[config.mk]
export PLATFORM = asap7
export DESIGN_NAME = serial_addsub_unit_flat
export DESIGN_NICKNAME = d
export VERILOG_FILES = /design/src/rtl/serial_addsub_unit_if.sv /design/src/rtl/serial_addsub_unit.sv /design/src/flat_wrapper.sv
export SDC_FILE = /design/constraint.sdc
export NUM_CORES = 1
export LEC_CHECK = 0
export BUFFER_PORTS_ARGS = -buffer_cell BUFx2_ASAP7_75t_R
export CORE_MARGIN = 2
export CORE_UTILIZATION = 60
export CORNER = BC
export CTS_CLUSTER_SIZE = 24
export DETAILED_ROUTE_END_ITERATION = 10
export PLACE_DENSITY = 0.84
export SLEW_MARGIN = 5
export SYNTH_ARGS = -nofsm -noshare
export SYNTH_HDL_FRONTEND = slang
export SYNTH_SLANG_ARGS = --single-unit
export TNS_END_PERCENT = 50
[constraint.sdc]
# times in ps, capacitances in fF
create_clock -name clk -period 280 [get_ports clk]
set_input_delay 28 -clock clk [delete_from_list [all_inputs] [get_ports clk]]
set_output_delay 28 -clock clk [all_outputs]
set_load 5 [all_outputs]
[src/rtl/serial_addsub_unit_if.sv]
// Handshake and data bus for serial_addsub_unit.
// Optional port acc exists only when SERIAL_ADDSUB_ACCUM_EN is defined.
`timescale 1ns/1ps
interface serial_addsub_unit_if #(
  parameter int WIDTH = 8
);
`ifdef SERIAL_ADDSUB_ACCUM_EN
  logic             acc;
`endif
  logic             start;
  logic             mode;
  logic             cin;
  logic [WIDTH-1:0] adata;
  logic [WIDTH-1:0] bdata;
  logic             enable;
  logic             ready;
  logic             busy;
  logic             done;
  logic [WIDTH-1:0] pout;
  logic             cout;
  logic             ovf;

  modport master (
`ifdef SERIAL_ADDSUB_ACCUM_EN
    output acc,
`endif
    output start, mode, cin, adata, bdata, enable,
    input  ready, busy, done, pout, cout, ovf
  );

  modport slave (
`ifdef SERIAL_ADDSUB_ACCUM_EN
    input  acc,
`endif
    input  start, mode, cin, adata, bdata, enable,
    output ready, busy, done, pout, cout, ovf
  );
endinterface

[src/rtl/serial_addsub_unit.sv]
// Bit-serial adder/subtractor, LSB first, one full-adder cell plus carry flop.
// Optional accumulate mode (A operand taken from the last result) is enabled
// by defining SERIAL_ADDSUB_ACCUM_EN.
`timescale 1ns/1ps
module serial_addsub_unit #(
  parameter  int WIDTH = 8,
  localparam int CNT_W = $clog2(WIDTH + 1)
) (
  input logic                 clk,
  input logic                 rst,
  serial_addsub_unit_if.slave bus
);

  generate
    if (WIDTH < 2) begin : g_width_check
      $error("serial_addsub_unit: WIDTH must be >= 2");
    end
  endgenerate

  localparam logic [1:0] S_IDLE  = 2'd0;
  localparam logic [1:0] S_SHIFT = 2'd1;
  localparam logic [1:0] S_DONE  = 2'd2;

  localparam logic [CNT_W-1:0] LAST_BIT = CNT_W'(WIDTH - 1);

  logic [1:0]       state;
  logic [WIDTH-1:0] a_sr;
  logic [WIDTH-1:0] b_sr;
  logic [WIDTH-1:0] r_sr;
  logic             c;
  logic             c_msb;
  logic [CNT_W-1:0] cnt;

  logic [WIDTH-1:0] pout_q;
  logic             cout_q;
  logic             ovf_q;
  logic             done_q;

  logic             sum_bit;
  logic             carry_next;
  logic [WIDTH-1:0] a_load;

  // Full-adder cell and A-operand source selection
  always_comb begin
    sum_bit    = a_sr[0] ^ b_sr[0] ^ c;
    carry_next = (a_sr[0] & b_sr[0]) | (a_sr[0] & c) | (b_sr[0] & c);
`ifdef SERIAL_ADDSUB_ACCUM_EN
    a_load     = bus.acc ? pout_q : bus.adata;
`else
    a_load     = bus.adata;
`endif
  end

  // Control FSM and serial datapath; subtract is folded in at load time
  always_ff @(posedge clk or negedge rst) begin
    if (!rst) begin
      state <= S_IDLE;
      a_sr  <= '0;
      b_sr  <= '0;
      r_sr  <= '0;
      c     <= 1'b0;
      c_msb <= 1'b0;
      cnt   <= '0;
    end else begin
      case (state)
        S_IDLE: begin
          if (bus.start) begin
            a_sr  <= a_load;
            b_sr  <= bus.mode ? ~bus.bdata : bus.bdata;
            c     <= bus.mode ? ~bus.cin : bus.cin;
            cnt   <= '0;
            state <= S_SHIFT;
          end
        end
        S_SHIFT: begin
          if (bus.enable) begin
            c    <= carry_next;
            a_sr <= {1'b0, a_sr[WIDTH-1:1]};
            b_sr <= {1'b0, b_sr[WIDTH-1:1]};
            r_sr <= {sum_bit, r_sr[WIDTH-1:1]};
            cnt  <= cnt + CNT_W'(1);
            if (cnt == LAST_BIT) begin
              c_msb <= c;
              state <= S_DONE;
            end
          end
        end
        S_DONE: begin
          state <= S_IDLE;
        end
        default: begin
          state <= S_IDLE;
        end
      endcase
    end
  end

  // Result registers update only on completion; done is a one-cycle pulse
  always_ff @(posedge clk or negedge rst) begin
    if (!rst) begin
      pout_q <= '0;
      cout_q <= 1'b0;
      ovf_q  <= 1'b0;
      done_q <= 1'b0;
    end else begin
      done_q <= (state == S_DONE);
      if (state == S_DONE) begin
        pout_q <= r_sr;
        cout_q <= c;
        ovf_q  <= c_msb ^ c;
      end
    end
  end

  assign bus.ready = (state == S_IDLE);
  assign bus.busy  = (state == S_SHIFT) || (state == S_DONE);
  assign bus.done  = done_q;
  assign bus.pout  = pout_q;
  assign bus.cout  = cout_q;
  assign bus.ovf   = ovf_q;

endmodule

[src/flat_wrapper.sv]
// flat-port wrapper written by rule: the top's interface ports become plain ports
module serial_addsub_unit_flat 
#(
  parameter  int WIDTH = 8,
  localparam int CNT_W = $clog2(WIDTH + 1)
)
  (clk, rst, bus_start, bus_mode, bus_cin, bus_adata, bus_bdata, bus_enable, bus_ready, bus_busy, bus_done, bus_pout, bus_cout, bus_ovf);
  serial_addsub_unit_if #(.WIDTH(WIDTH)) bus_i ();
  input logic clk;
  input logic rst;
  input wire logic [$bits(bus_i.start)-1:0] bus_start;
  input wire logic [$bits(bus_i.mode)-1:0] bus_mode;
  input wire logic [$bits(bus_i.cin)-1:0] bus_cin;
  input wire logic [$bits(bus_i.adata)-1:0] bus_adata;
  input wire logic [$bits(bus_i.bdata)-1:0] bus_bdata;
  input wire logic [$bits(bus_i.enable)-1:0] bus_enable;
  output wire logic [$bits(bus_i.ready)-1:0] bus_ready;
  output wire logic [$bits(bus_i.busy)-1:0] bus_busy;
  output wire logic [$bits(bus_i.done)-1:0] bus_done;
  output wire logic [$bits(bus_i.pout)-1:0] bus_pout;
  output wire logic [$bits(bus_i.cout)-1:0] bus_cout;
  output wire logic [$bits(bus_i.ovf)-1:0] bus_ovf;
  assign bus_i.start = bus_start;
  assign bus_i.mode = bus_mode;
  assign bus_i.cin = bus_cin;
  assign bus_i.adata = bus_adata;
  assign bus_i.bdata = bus_bdata;
  assign bus_i.enable = bus_enable;
  assign bus_ready = bus_i.ready;
  assign bus_busy = bus_i.busy;
  assign bus_done = bus_i.done;
  assign bus_pout = bus_i.pout;
  assign bus_cout = bus_i.cout;
  assign bus_ovf = bus_i.ovf;
  serial_addsub_unit #(.WIDTH(WIDTH)) u_core (.clk(clk), .rst(rst), .bus(bus_i));
endmodule
# Yosys cells after proc, flatten, opt, wreduce, memory -nomap -nowiden
# Index checks and enable logic that the tools add are counted.
dict set report word_totals {
  reg_bits 43
  out_inout_bits 13
  word_cells 53
}
dict set report op_classes {
  add_sub_neg 1
  eq_ne 6
  muxes 18
  n_bitwise 10
  n_reduce_logical 7
}
# op n
set op_table {}
lappend op_table {{$mux W8} 5}
lappend op_table {{$pmux W8 S2} 2}
lappend op_table {{$reduce_and A3 Y1} 3}
lappend op_table {{$mux W4} 2}
lappend op_table {{$not A8 Y8} 1}
lappend op_table {{$pmux W4 S2} 1}
lappend op_table {{$mux W2} 3}
lappend op_table {{$add A4 B1 Y4 const B} 1}
lappend op_table {{$eq A4 B3 Y1 const B} 1}
lappend op_table {{$ne A2 B2 Y1 const B} 2}
lappend op_table {{$pmux W2 S2} 1}
lappend op_table {{$and A1 B1 Y1} 3}
lappend op_table {{$mux W1} 3}
lappend op_table {{$xor A1 B1 Y1} 3}
lappend op_table {{$eq A2 B1 Y1 const B} 1}
lappend op_table {{$eq A2 B2 Y1 const B} 1}
lappend op_table {{$logic_not A2 Y1} 1}
lappend op_table {{$ne A2 B1 Y1 const B} 1}
lappend op_table {{$or A1 B1 Y1} 2}
lappend op_table {{$pmux W1 S2} 1}
lappend op_table {{$reduce_and A2 Y1} 1}
lappend op_table {{$reduce_bool A2 Y1} 1}
lappend op_table {{$logic_or A1 B1 Y1} 1}
lappend op_table {{$not A1 Y1} 1}

# Logic depth before layout (Yosys ltp)
# Gate-level depths: netlist of the first run.
dict set report logic_depth {
  ltp_word 5
  mapped_depth 6
  mapped_depth_nobuf 5
}

# Least setup slack after synthesis of the first run
# No wires, ideal clock.
dict set report synth_timing {
  path_kind {reg2out}
  startpoint {register u_core.state[0]}
  endpoint {output bus_busy}
  arrival_time_ps 143.3
  required_time_ps 252.0
  slack_ps 108.7
  path_stages_with_launch 6
  path_buffers 3
  cell_sequence {DFFASRHQNx1 -> BUFx6f -> BUFx3 -> AND2x2 -> BUFx2 -> OR2x2}
}
dict set report synth_between {
  elab_chain_cells 2
  elab_cells_between_ends 3
  cone_classes {eq/ne: 2; reduce/logical: 1}
}
# element line_no
set synth_rtl {}
lappend synth_rtl {{start, declared} serial_addsub_unit.sv:26} ;# logic [1:0] state;
lappend synth_rtl {{start signal, assigned} serial_addsub_unit.sv:57} ;# state <= S_IDLE;
lappend synth_rtl {{start signal, assigned} serial_addsub_unit.sv:72} ;# state <= S_SHIFT;
lappend synth_rtl {{start signal, assigned} serial_addsub_unit.sv:84} ;# state <= S_DONE;
lappend synth_rtl {{$eq A2 B1 Y1 or $eq A2 B2 Y1 (tied branches)} serial_addsub_unit.sv:116} ;# assign bus.busy = (state == S_SHIFT) || (state == S_DONE);
lappend synth_rtl {{$logic_or A1 B1 Y1 *} serial_addsub_unit.sv:116}
lappend synth_rtl {{end, declared} flat_wrapper.sv:18} ;# output wire logic [$bits(bus_i.busy)-1:0] bus_busy;
# Every way passes the cells marked *; elsewhere a longest branch is shown, timed or not.

# Worst setup path after layout of the first run
dict set report layout_timing {
  startpoint {register u_core.state[1]}
  endpoint {output bus_busy}
}
# Same word-level chain as after synthesis.

==> flow_metrics.tcl, run 1 <==
set metrics [dict create \
    numCtsBuffers 5 \
    dr_wl_m3_um 247 \
    dp_hpwl_um 392 \
    tightest_slew_ps 142 \
    yosysSeqAreaShare_pct 49.9 \
    clk_path_buf_depth 2 \
    syn2layout_area_growth_pct 16.1 \
    end_kind "output pin" \
    placed_area_um2 37.1 \
    power.switching_uw 466 \
    nNetsFinal 308 \
    fin_area_um2 37.9 \
    ys_types 31 \
    grt_overflow 0 \
    n_fill_cell 282 \
    clk_latency_ps 40 \
    cts_num_sinks 43 \
    dieArea_um2 129 \
    slew_violations 0 \
    path_buf_inv 2 \
    fin_skew_ps 3.34 \
    drcViolationCount 0 \
    syn_area_um2 32.7 \
    worstSetupPathType "flip-flop to output pin" \
    rsz0062_at_grt "no" \
    finalCriticalPeriod_ps 257 \
    drtAntennaViolNets 0 \
    core_um2 51.2 \
    num_antenna_cells 0 \
    start_kind "flip-flop" \
    initial_core_util_pct 63.8 \
    critPathTopFamily "flip-flops" \
    power_frac_seq_pct 39.2 \
    ir_drop_mv 7.95 \
    gp_congestion 0.533 \
    hold_path_class "input pin to flip-flop" \
    final_cell_mix "43 x DFFASRHQNx1, 43 x TIEHIx1, 41 x BUFx2, 27 x INVx1" \
    yosys_warnings 1 \
    whs_ps 5.21 \
    fmax_mhz 3890 \
    hold_viol 0 \
    cp_cell_sequence "INVx2 > AND2x2 > OR2x2 > BUFx2" \
    wl_per_cell_um 1.53 \
    leakagePower_nw 18.1 \
    cts_resized 0 \
    tritoncts "built" \
    critPathMaxStageDelay_ps 70 \
    wl_m4_um 61 \
    final.setup.worst_slack_ps 22.6 \
    maxSlewHeadroom_pct 55.6 \
    drt_iter0_markers 71 \
    drt-m2-wl_um 181 \
    netlist_instances 214 \
    setup_violations 0 \
    post-route-period-util_pct 91.9 \
    fin_tns_setup_ps 0 \
    sw_frac_of_total_pct 39.1 \
    cts_max_level 2 \
    crit_fanout 20 \
    grt_max_degree 44 \
    path_clk_slew_ps 29 \
    intPower_uw 725 \
    die_x_um 11.4 \
    vias 2025 \
    slowest_stage "DFFASRHQNx1" \
    cts-root-buf "BUFx2" \
    power.density_nw_per_um2 31400 \
    synth_area_per_cell_um2 0.153 \
    portBuffers 34 \
    required_ps 252 \
    cap_violations 0 \
    critPathArrivalTime_ps 229 \
    first_pass_iters 3 \
    power.share.combinational_pct 49.7 \
    grt_pass1_vias 1876 \
    die_h_um 11.4 \
    clkPwrFrac_pct 11.1 \
    ys_ff_latch 43 \
    via_per_inst 5.99 \
    drt_wl_total_um 516 \
    grt_usage_pct 5.06 \
    outcome "completed" \
    grt_pass1_wl_um 852 \
    fp-row-count 26 \
    drive_above_1_share_pct 33.9 \
    ios 35 \
    dp_slack_ps 70.9 \
]
[cells in the mapped netlist]
cell	number	share of area [%]
AND2x2	3	0.80
AND3x1	9	2.4
AND3x2	1	0.31
AND4x1	1	0.31
AND4x2	1	0.36
AO21x1	9	2.4
AO21x2	3	0.94
AO31x2	1	0.71
AO32x1	1	0.36
AOI21x1	16	5.7
BUFx2	4	0.89
BUFx3	4	1.1
BUFx4f	3	1.1
BUFx6f	4	1.8
DFFASRHQNx1	43	50
FAx1	1	0.62
INVx1	27	3.6
INVx2	1	0.18
NAND2x1	17	4.6
NAND3x1	1	0.49
NOR2x1	8	2.1
OA211x2	11	3.9
OA21x2	17	5.3
OA31x2	1	0.67
OAI21x1	1	0.36
OR2x2	2	0.54
OR3x1	12	3.2
OR3x2	1	0.31
TIEHIx1	1	0.13
XNOR2x2	1	0.49
XOR2x2	9	4.4
[through the flow]
step	utilization (%)	total power, mW	std cells
6_report	74.1	1.19	338
5_1_grt	74.1	1.23	338
4_1_cts	74.1	1.20	338
3_5_place_dp	72.5	1.07	329
3_3_place_gp	72.5	1.06	329
2_1_floorplan	-	1.02	256
[power groups by stage]
stage / clock, mW / combinational [mW] / sequential [mW]
6_report: 0.132 / 0.592 / 0.467
5_1_grt: 0.137 / 0.620 / 0.474
4_1_cts: 0.131 / 0.596 / 0.468
3_5_place_dp: 0 / 0.595 / 0.476
3_3_place_gp: 0 / 0.588 / 0.473
2_1_floorplan: 0 / 0.558 / 0.459
[layout make-up]
type / count / area [um2] / share of cell area [%]
flip-flops and latches: 43 / 16.3 / 43.0
multi-input cells: 127 / 13.5 / 35.6
repair buffers: 37 / 2.73 / 7.19
tie cells: 43 / 1.88 / 4.96
well taps: 52 / 1.52 / 4.00
inverters: 28 / 1.24 / 3.27
clock buffers: 7 / 0.671 / 1.77
clock inverters: 1 / 0.0875 / 0.231
[registers in the layout (all words and copies together) (netlist names), 2 cells and up]
name and cells:
u_core.a_sr 8, u_core.b_sr 8, u_core.bus.pout 8, u_core.cnt 4
u_core.r_sr 8, u_core.state 2
[per-layer routing]
| layer | up-vias | share of wire (%) | track usage, % |
|---|---|---|---|
| M1 | 797 | - | - |
| M2 | 1073 | 35 | 10.6 |
| M3 | 129 | 48 | 9.78 |
| M4 | 26 | 12 | 2.60 |
| M5 | 0 | 5.0 | 1.86 |
| M6 | 0 | 0 | 0 |
| M7 | - | 0 | 0 |
[timing repair]
item / 4_1_cts / 5_1_grt
hold buffers: 1 / 0
hold endpoints to repair: 1 / 0
setup buffers: 0 / 0
[kinds of logic after synthesis]
| family | share of synthesized area (%) |
|---|---|
| other | 0.134 |
| flip-flops | 49.9 |
| AND/OR/NAND/NOR | 15.4 |
| AO/OA/AOI/OAI | 20.4 |
| adder cells (fa/ha/maj) | 0.625 |
| XOR/XNOR | 4.91 |
| buffers and inverters | 8.61 |
[worst paths after layout]
kind / start / end / slack [ps] / cells after the start
min in group asynchronous: rst / u_core.bus.pout[5]$_DFFE_PN0P_ / 8 / 1
worst min register to register: u_core.a_sr[0]$_DFFE_PN0P_ / u_core.a_sr[0]$_DFFE_PN0P_ / 40 / 1
max in group asynchronous: rst / u_core.bus.cout$_DFFE_PN0P_ / 240 / 1
worst max-delay path: u_core.state[1]$_DFFE_PN0P_ / bus_busy / 23 / 4
worst max register to register: u_core.state[1]$_DFFE_PN0P_ / u_core.b_sr[6]$_DFFE_PN0P_ / 80 / 4
worst min-delay path: bus_start / u_core.a_sr[7]$_DFFE_PN0P_ / 5 / 2
No activity file was read; power rests on OpenSTA's default activity.
==> run 2: changes to the inputs <==
Settings changed: CORE_UTILIZATION 60 to 55, PLACE_DENSITY 0.84 to 0.78, RECOVER_POWER set to 25.
==> flow_metrics.tcl, run 2 (synthesized netlist as in run 1, its figures left out) <==
set metrics [dict create \
    gp_congestion 0.537 \
    drt_iter0_markers 90 \
    cts_num_sinks 43 \
    grt_max_degree 44 \
    maxSlewHeadroom_pct 56.8 \
    initial_core_util_pct 58.9 \
    drtAntennaViolNets 0 \
    portBuffers 34 \
    core_um2 55.5 \
    ir_drop_mv 6.15 \
    drt_wl_total_um 518 \
    dieArea_um2 137 \
    die_h_um 11.7 \
    fmax_mhz 3870 \
    wl_m4_um 40 \
    grt_overflow 0 \
    fp-row-count 27 \
    grt_usage_pct 4.75 \
    tritoncts "built" \
    cts-root-buf "BUFx2" \
    n_fill_cell 305 \
    grt_pass1_wl_um 861 \
    drcViolationCount 0 \
    nNetsFinal 308 \
    wl_per_cell_um 1.52 \
    via_per_inst 6.02 \
    clk_path_buf_depth 2 \
    dp_slack_ps 71.0 \
    drt-m2-wl_um 193 \
    cap_violations 0 \
    critPathArrivalTime_ps 230 \
    start_kind "flip-flop" \
    post-route-period-util_pct 92.3 \
    clk_latency_ps 40 \
    ios 35 \
    power.density_nw_per_um2 31200 \
    dr_wl_m3_um 259 \
    cts_max_level 2 \
    first_pass_iters 3 \
    syn2layout_area_growth_pct 16.2 \
    setup_violations 0 \
    dp_hpwl_um 396 \
    hold_path_class "input pin to flip-flop" \
    rsz0062_at_grt "no" \
    final_cell_mix "43 x DFFASRHQNx1, 43 x TIEHIx1, 40 x BUFx2, 27 x INVx1" \
    required_ps 252 \
    path_clk_slew_ps 30 \
    numCtsBuffers 5 \
    tightest_slew_ps 138 \
    num_antenna_cells 0 \
    outcome "completed" \
    worstSetupPathType "flip-flop to output pin" \
    slew_violations 0 \
    drive_above_1_share_pct 33.9 \
    end_kind "output pin" \
    cts_setup_buffers 0 \
    vias 2048 \
    crit_fanout 20 \
    finalCriticalPeriod_ps 258 \
    fin_tns_setup_ps 0 \
    hold_viol 0 \
    final.setup.worst_slack_ps 21.7 \
    die_x_um 11.7 \
    grt_pass1_vias 1883 \
    leakagePower_nw 18.0 \
    fin_skew_ps 4.36 \
]
[run 2: cell types whose count changed in the layout (fill, tap and decap cells not counted)]
cell    before  now
INVx5        0    1
BUFx2       41   40
INVx4        1    0
INVx3        0    1
BUFx8        0    1
BUFx12       1    0
[run 2: path summary, 6_finish.rpt]
path / from / endpoint / slack, ps / cells past startpoint
max in group asynchronous: rst / u_core.b_sr[3]$_DFFE_PN0P_ / 242 / 1
min: bus_start / u_core.a_sr[7]$_DFFE_PN0P_ / 4 / 2
max reg2reg: u_core.state[1]$_DFFE_PN0P_ / u_core.b_sr[6]$_DFFE_PN0P_ / 78 / 4
min in group asynchronous: rst / u_core.bus.pout[4]$_DFFE_PN0P_ / 6 / 1
max: u_core.state[1]$_DFFE_PN0P_ / bus_busy / 22 / 4
min reg2reg: u_core.a_sr[0]$_DFFE_PN0P_ / u_core.a_sr[0]$_DFFE_PN0P_ / 40 / 1
[run 2: worst max-delay path, cell delays in order, from the launching register on]
cell         delay [ps]
DFFASRHQNx1          71
INVx2                28
AND2x2               41
OR2x2                25
BUFx2                19
[run 2: timing repair]
action | CTS | global route
endpoints found under the hold margin | 1 | 0
resized for setup | 0 | 0
hold buffers | 1 | 0
[run 2: power by group]
group,internal [mW],switching (mW),total (mW)
Combinational,0.286,0.300,0.586
Clock,0.0456,0.0775,0.123
Sequential,0.384,0.0896,0.474
[run 2: final cells by class]
type | count | area [um2] | area share [%]
tie | 43 | 1.88 | 4.96
tap | 54 | 1.57 | 4.15
sequential | 43 | 16.3 | 43.0
timing repair buffer | 37 | 2.73 | 7.18
multi-input combinational | 127 | 13.5 | 35.6
clock inverter | 2 | 0.175 | 0.461
inverter | 28 | 1.24 | 3.27
clock buffer | 6 | 0.539 | 1.42
[run 2: layer usage]
layer  part of all wire (%)  track usage, %
M2                       37            9.83
M3                       50            9.61
M4                      7.7            2.13
M5                      4.8            1.56
M6                        0               0
M7                        0               0
[run 2: through the flow]
stage | util, % | total power, mW | hold slack [ps] | instances | instance area [um2]
6_report | 68.4 | 1.18 | 4.39 | 340 | 38.0
5_1_grt | 68.4 | 1.23 | 1.83 | 340 | 38.0
4_1_cts | 68.4 | 1.19 | 3.35 | 340 | 38.0
3_5_place_dp | 67.0 | 1.07 | 39.7 | 331 | 37.2
3_3_place_gp | 67.0 | 1.06 | 39.2 | 331 | 37.2
2_1_floorplan | - | 1.02 | 11.1 | 256 | 34.5
==> run 3: changes to the inputs <==
Settings changed: PLACE_DENSITY 0.78 to unset, PLACE_DENSITY_LB_ADDON set to 0.1.
==> flow_metrics.tcl, run 3 (synthesized netlist as in run 1, its figures left out) <==
set metrics [dict create \
    ir_drop_mv 6.54 \
    first_pass_iters 4 \
    initial_core_util_pct 58.9 \
    path_clk_slew_ps 33 \
    tightest_slew_ps 142 \
    hold_path_class "input pin to asynchronous set/reset pin" \
    tritoncts "built" \
    cts_resized 0 \
    ios 35 \
    nNetsFinal 308 \
    gp_congestion 0.560 \
    critPathArrivalTime_ps 233 \
    clk_latency_ps 42 \
    numCtsBuffers 5 \
    worstSetupPathType "flip-flop to output pin" \
    grt_usage_pct 5.09 \
    dpl.cell_count 331 \
    drt_iter0_markers 65 \
    hold_viol 0 \
    clk_path_buf_depth 2 \
    end_kind "output pin" \
    drcViolationCount 0 \
    dp_slack_ps 69.8 \
    vias 2067 \
    core_um2 55.5 \
    outcome "completed" \
    num_antenna_cells 0 \
    start_kind "flip-flop" \
    slew_violations 0 \
    final.setup.worst_slack_ps 19.1 \
    grt_overflow 0 \
    fin_skew_ps 4.19 \
    post-route-period-util_pct 93.2 \
    wl_per_cell_um 1.60 \
    cts-root-buf "BUFx2" \
    power.density_nw_per_um2 31100 \
    cap_violations 0 \
    cts_num_sinks 43 \
    cts_max_level 2 \
    fmax_mhz 3830 \
    drive_above_1_share_pct 33.9 \
    die_x_um 11.7 \
    fin_tns_setup_ps 0 \
    final_cell_mix "43 x DFFASRHQNx1, 43 x TIEHIx1, 40 x BUFx2, 27 x INVx1" \
    fin_area_um2 37.9 \
    drt_wl_total_um 545 \
    syn2layout_area_growth_pct 16.0 \
    finalCriticalPeriod_ps 261 \
    fp-row-count 27 \
    rsz0062_at_grt "no" \
    finalNonFillerCells 340 \
    via_per_inst 6.08 \
    grt_pass1_wl_um 930 \
    leakagePower_nw 18.0 \
    dp_hpwl_um 394 \
    dieArea_um2 137 \
    portBuffers 34 \
    setup_violations 0 \
    required_ps 252 \
    grt_pass1_vias 1949 \
    die_h_um 11.7 \
    placed_area_um2 37.2 \
    grt_max_degree 44 \
    crit_fanout 20 \
    maxSlewHeadroom_pct 55.6 \
    drtAntennaViolNets 0 \
]
## run 3: cell count changes in the layout (fill, tap and decap cells not counted), sizes merged
cell  change
BUF       -1
INV       +1
## run 3: layout make-up
type	instances	area, um2
fill	331	17.6
sequential	43	16.3
multi-input combinational	127	13.5
timing repair buffer	37	2.73
tie	43	1.88
tap	54	1.57
inverter	28	1.24
clock buffer	5	0.365
clock inverter	3	0.292
## run 3: worst paths after layout
path | slack (ps) | cells after the start | start | endpoint
min | 4 | 1 | rst | u_core.r_sr[3]$_DFFE_PN0P_
min in group clk | 5 | 2 | bus_start | u_core.a_sr[7]$_DFFE_PN0P_
max in group asynchronous | 240 | 1 | rst | u_core.b_sr[4]$_DFFE_PN0P_
max | 19 | 4 | u_core.state[1]$_DFFE_PN0P_ | bus_busy
max reg2reg | 78 | 4 | u_core.state[1]$_DFFE_PN0P_ | u_core.b_sr[6]$_DFFE_PN0P_
min reg2reg | 40 | 1 | u_core.a_sr[4]$_DFFE_PN0P_ | u_core.a_sr[4]$_DFFE_PN0P_
## run 3: what timing repair did
item,CTS,global route
endpoints found under the hold margin,1,0
hold buffers,1,0
setup buffers,0,0
## run 3: where the power goes
part,internal [mW],total [mW],switching [mW]
combinational,0.285,0.589,0.304
clock,0.0337,0.119,0.0857
sequential,0.384,0.472,0.0875
## run 3: stage by stage
step / utilization [%] / hold WS [ps] / power [mW]
6_report: 68.3 / 3.97 / 1.18
5_1_grt: 68.3 / 2.85 / 1.23
4_1_cts: 68.3 / 3.76 / 1.18
3_5_place_dp: 67.0 / 39.3 / 1.07
3_3_place_gp: 67.0 / 39.1 / 1.07
2_1_floorplan: - / 11.1 / 1.02
## run 3: layer usage
layer  track usage, %  wire, um
M2               11.4       208
M3               9.74       261
M4               1.98        48
M5               1.77        27
M6                  0         0
M7                  0         0
## run 3: worst max-delay path, stage by stage (launching register included)
cell	delay (ps)
DFFASRHQNx1	71
INVx2	27
AND2x2	42
OR2x2	26
BUFx2	19
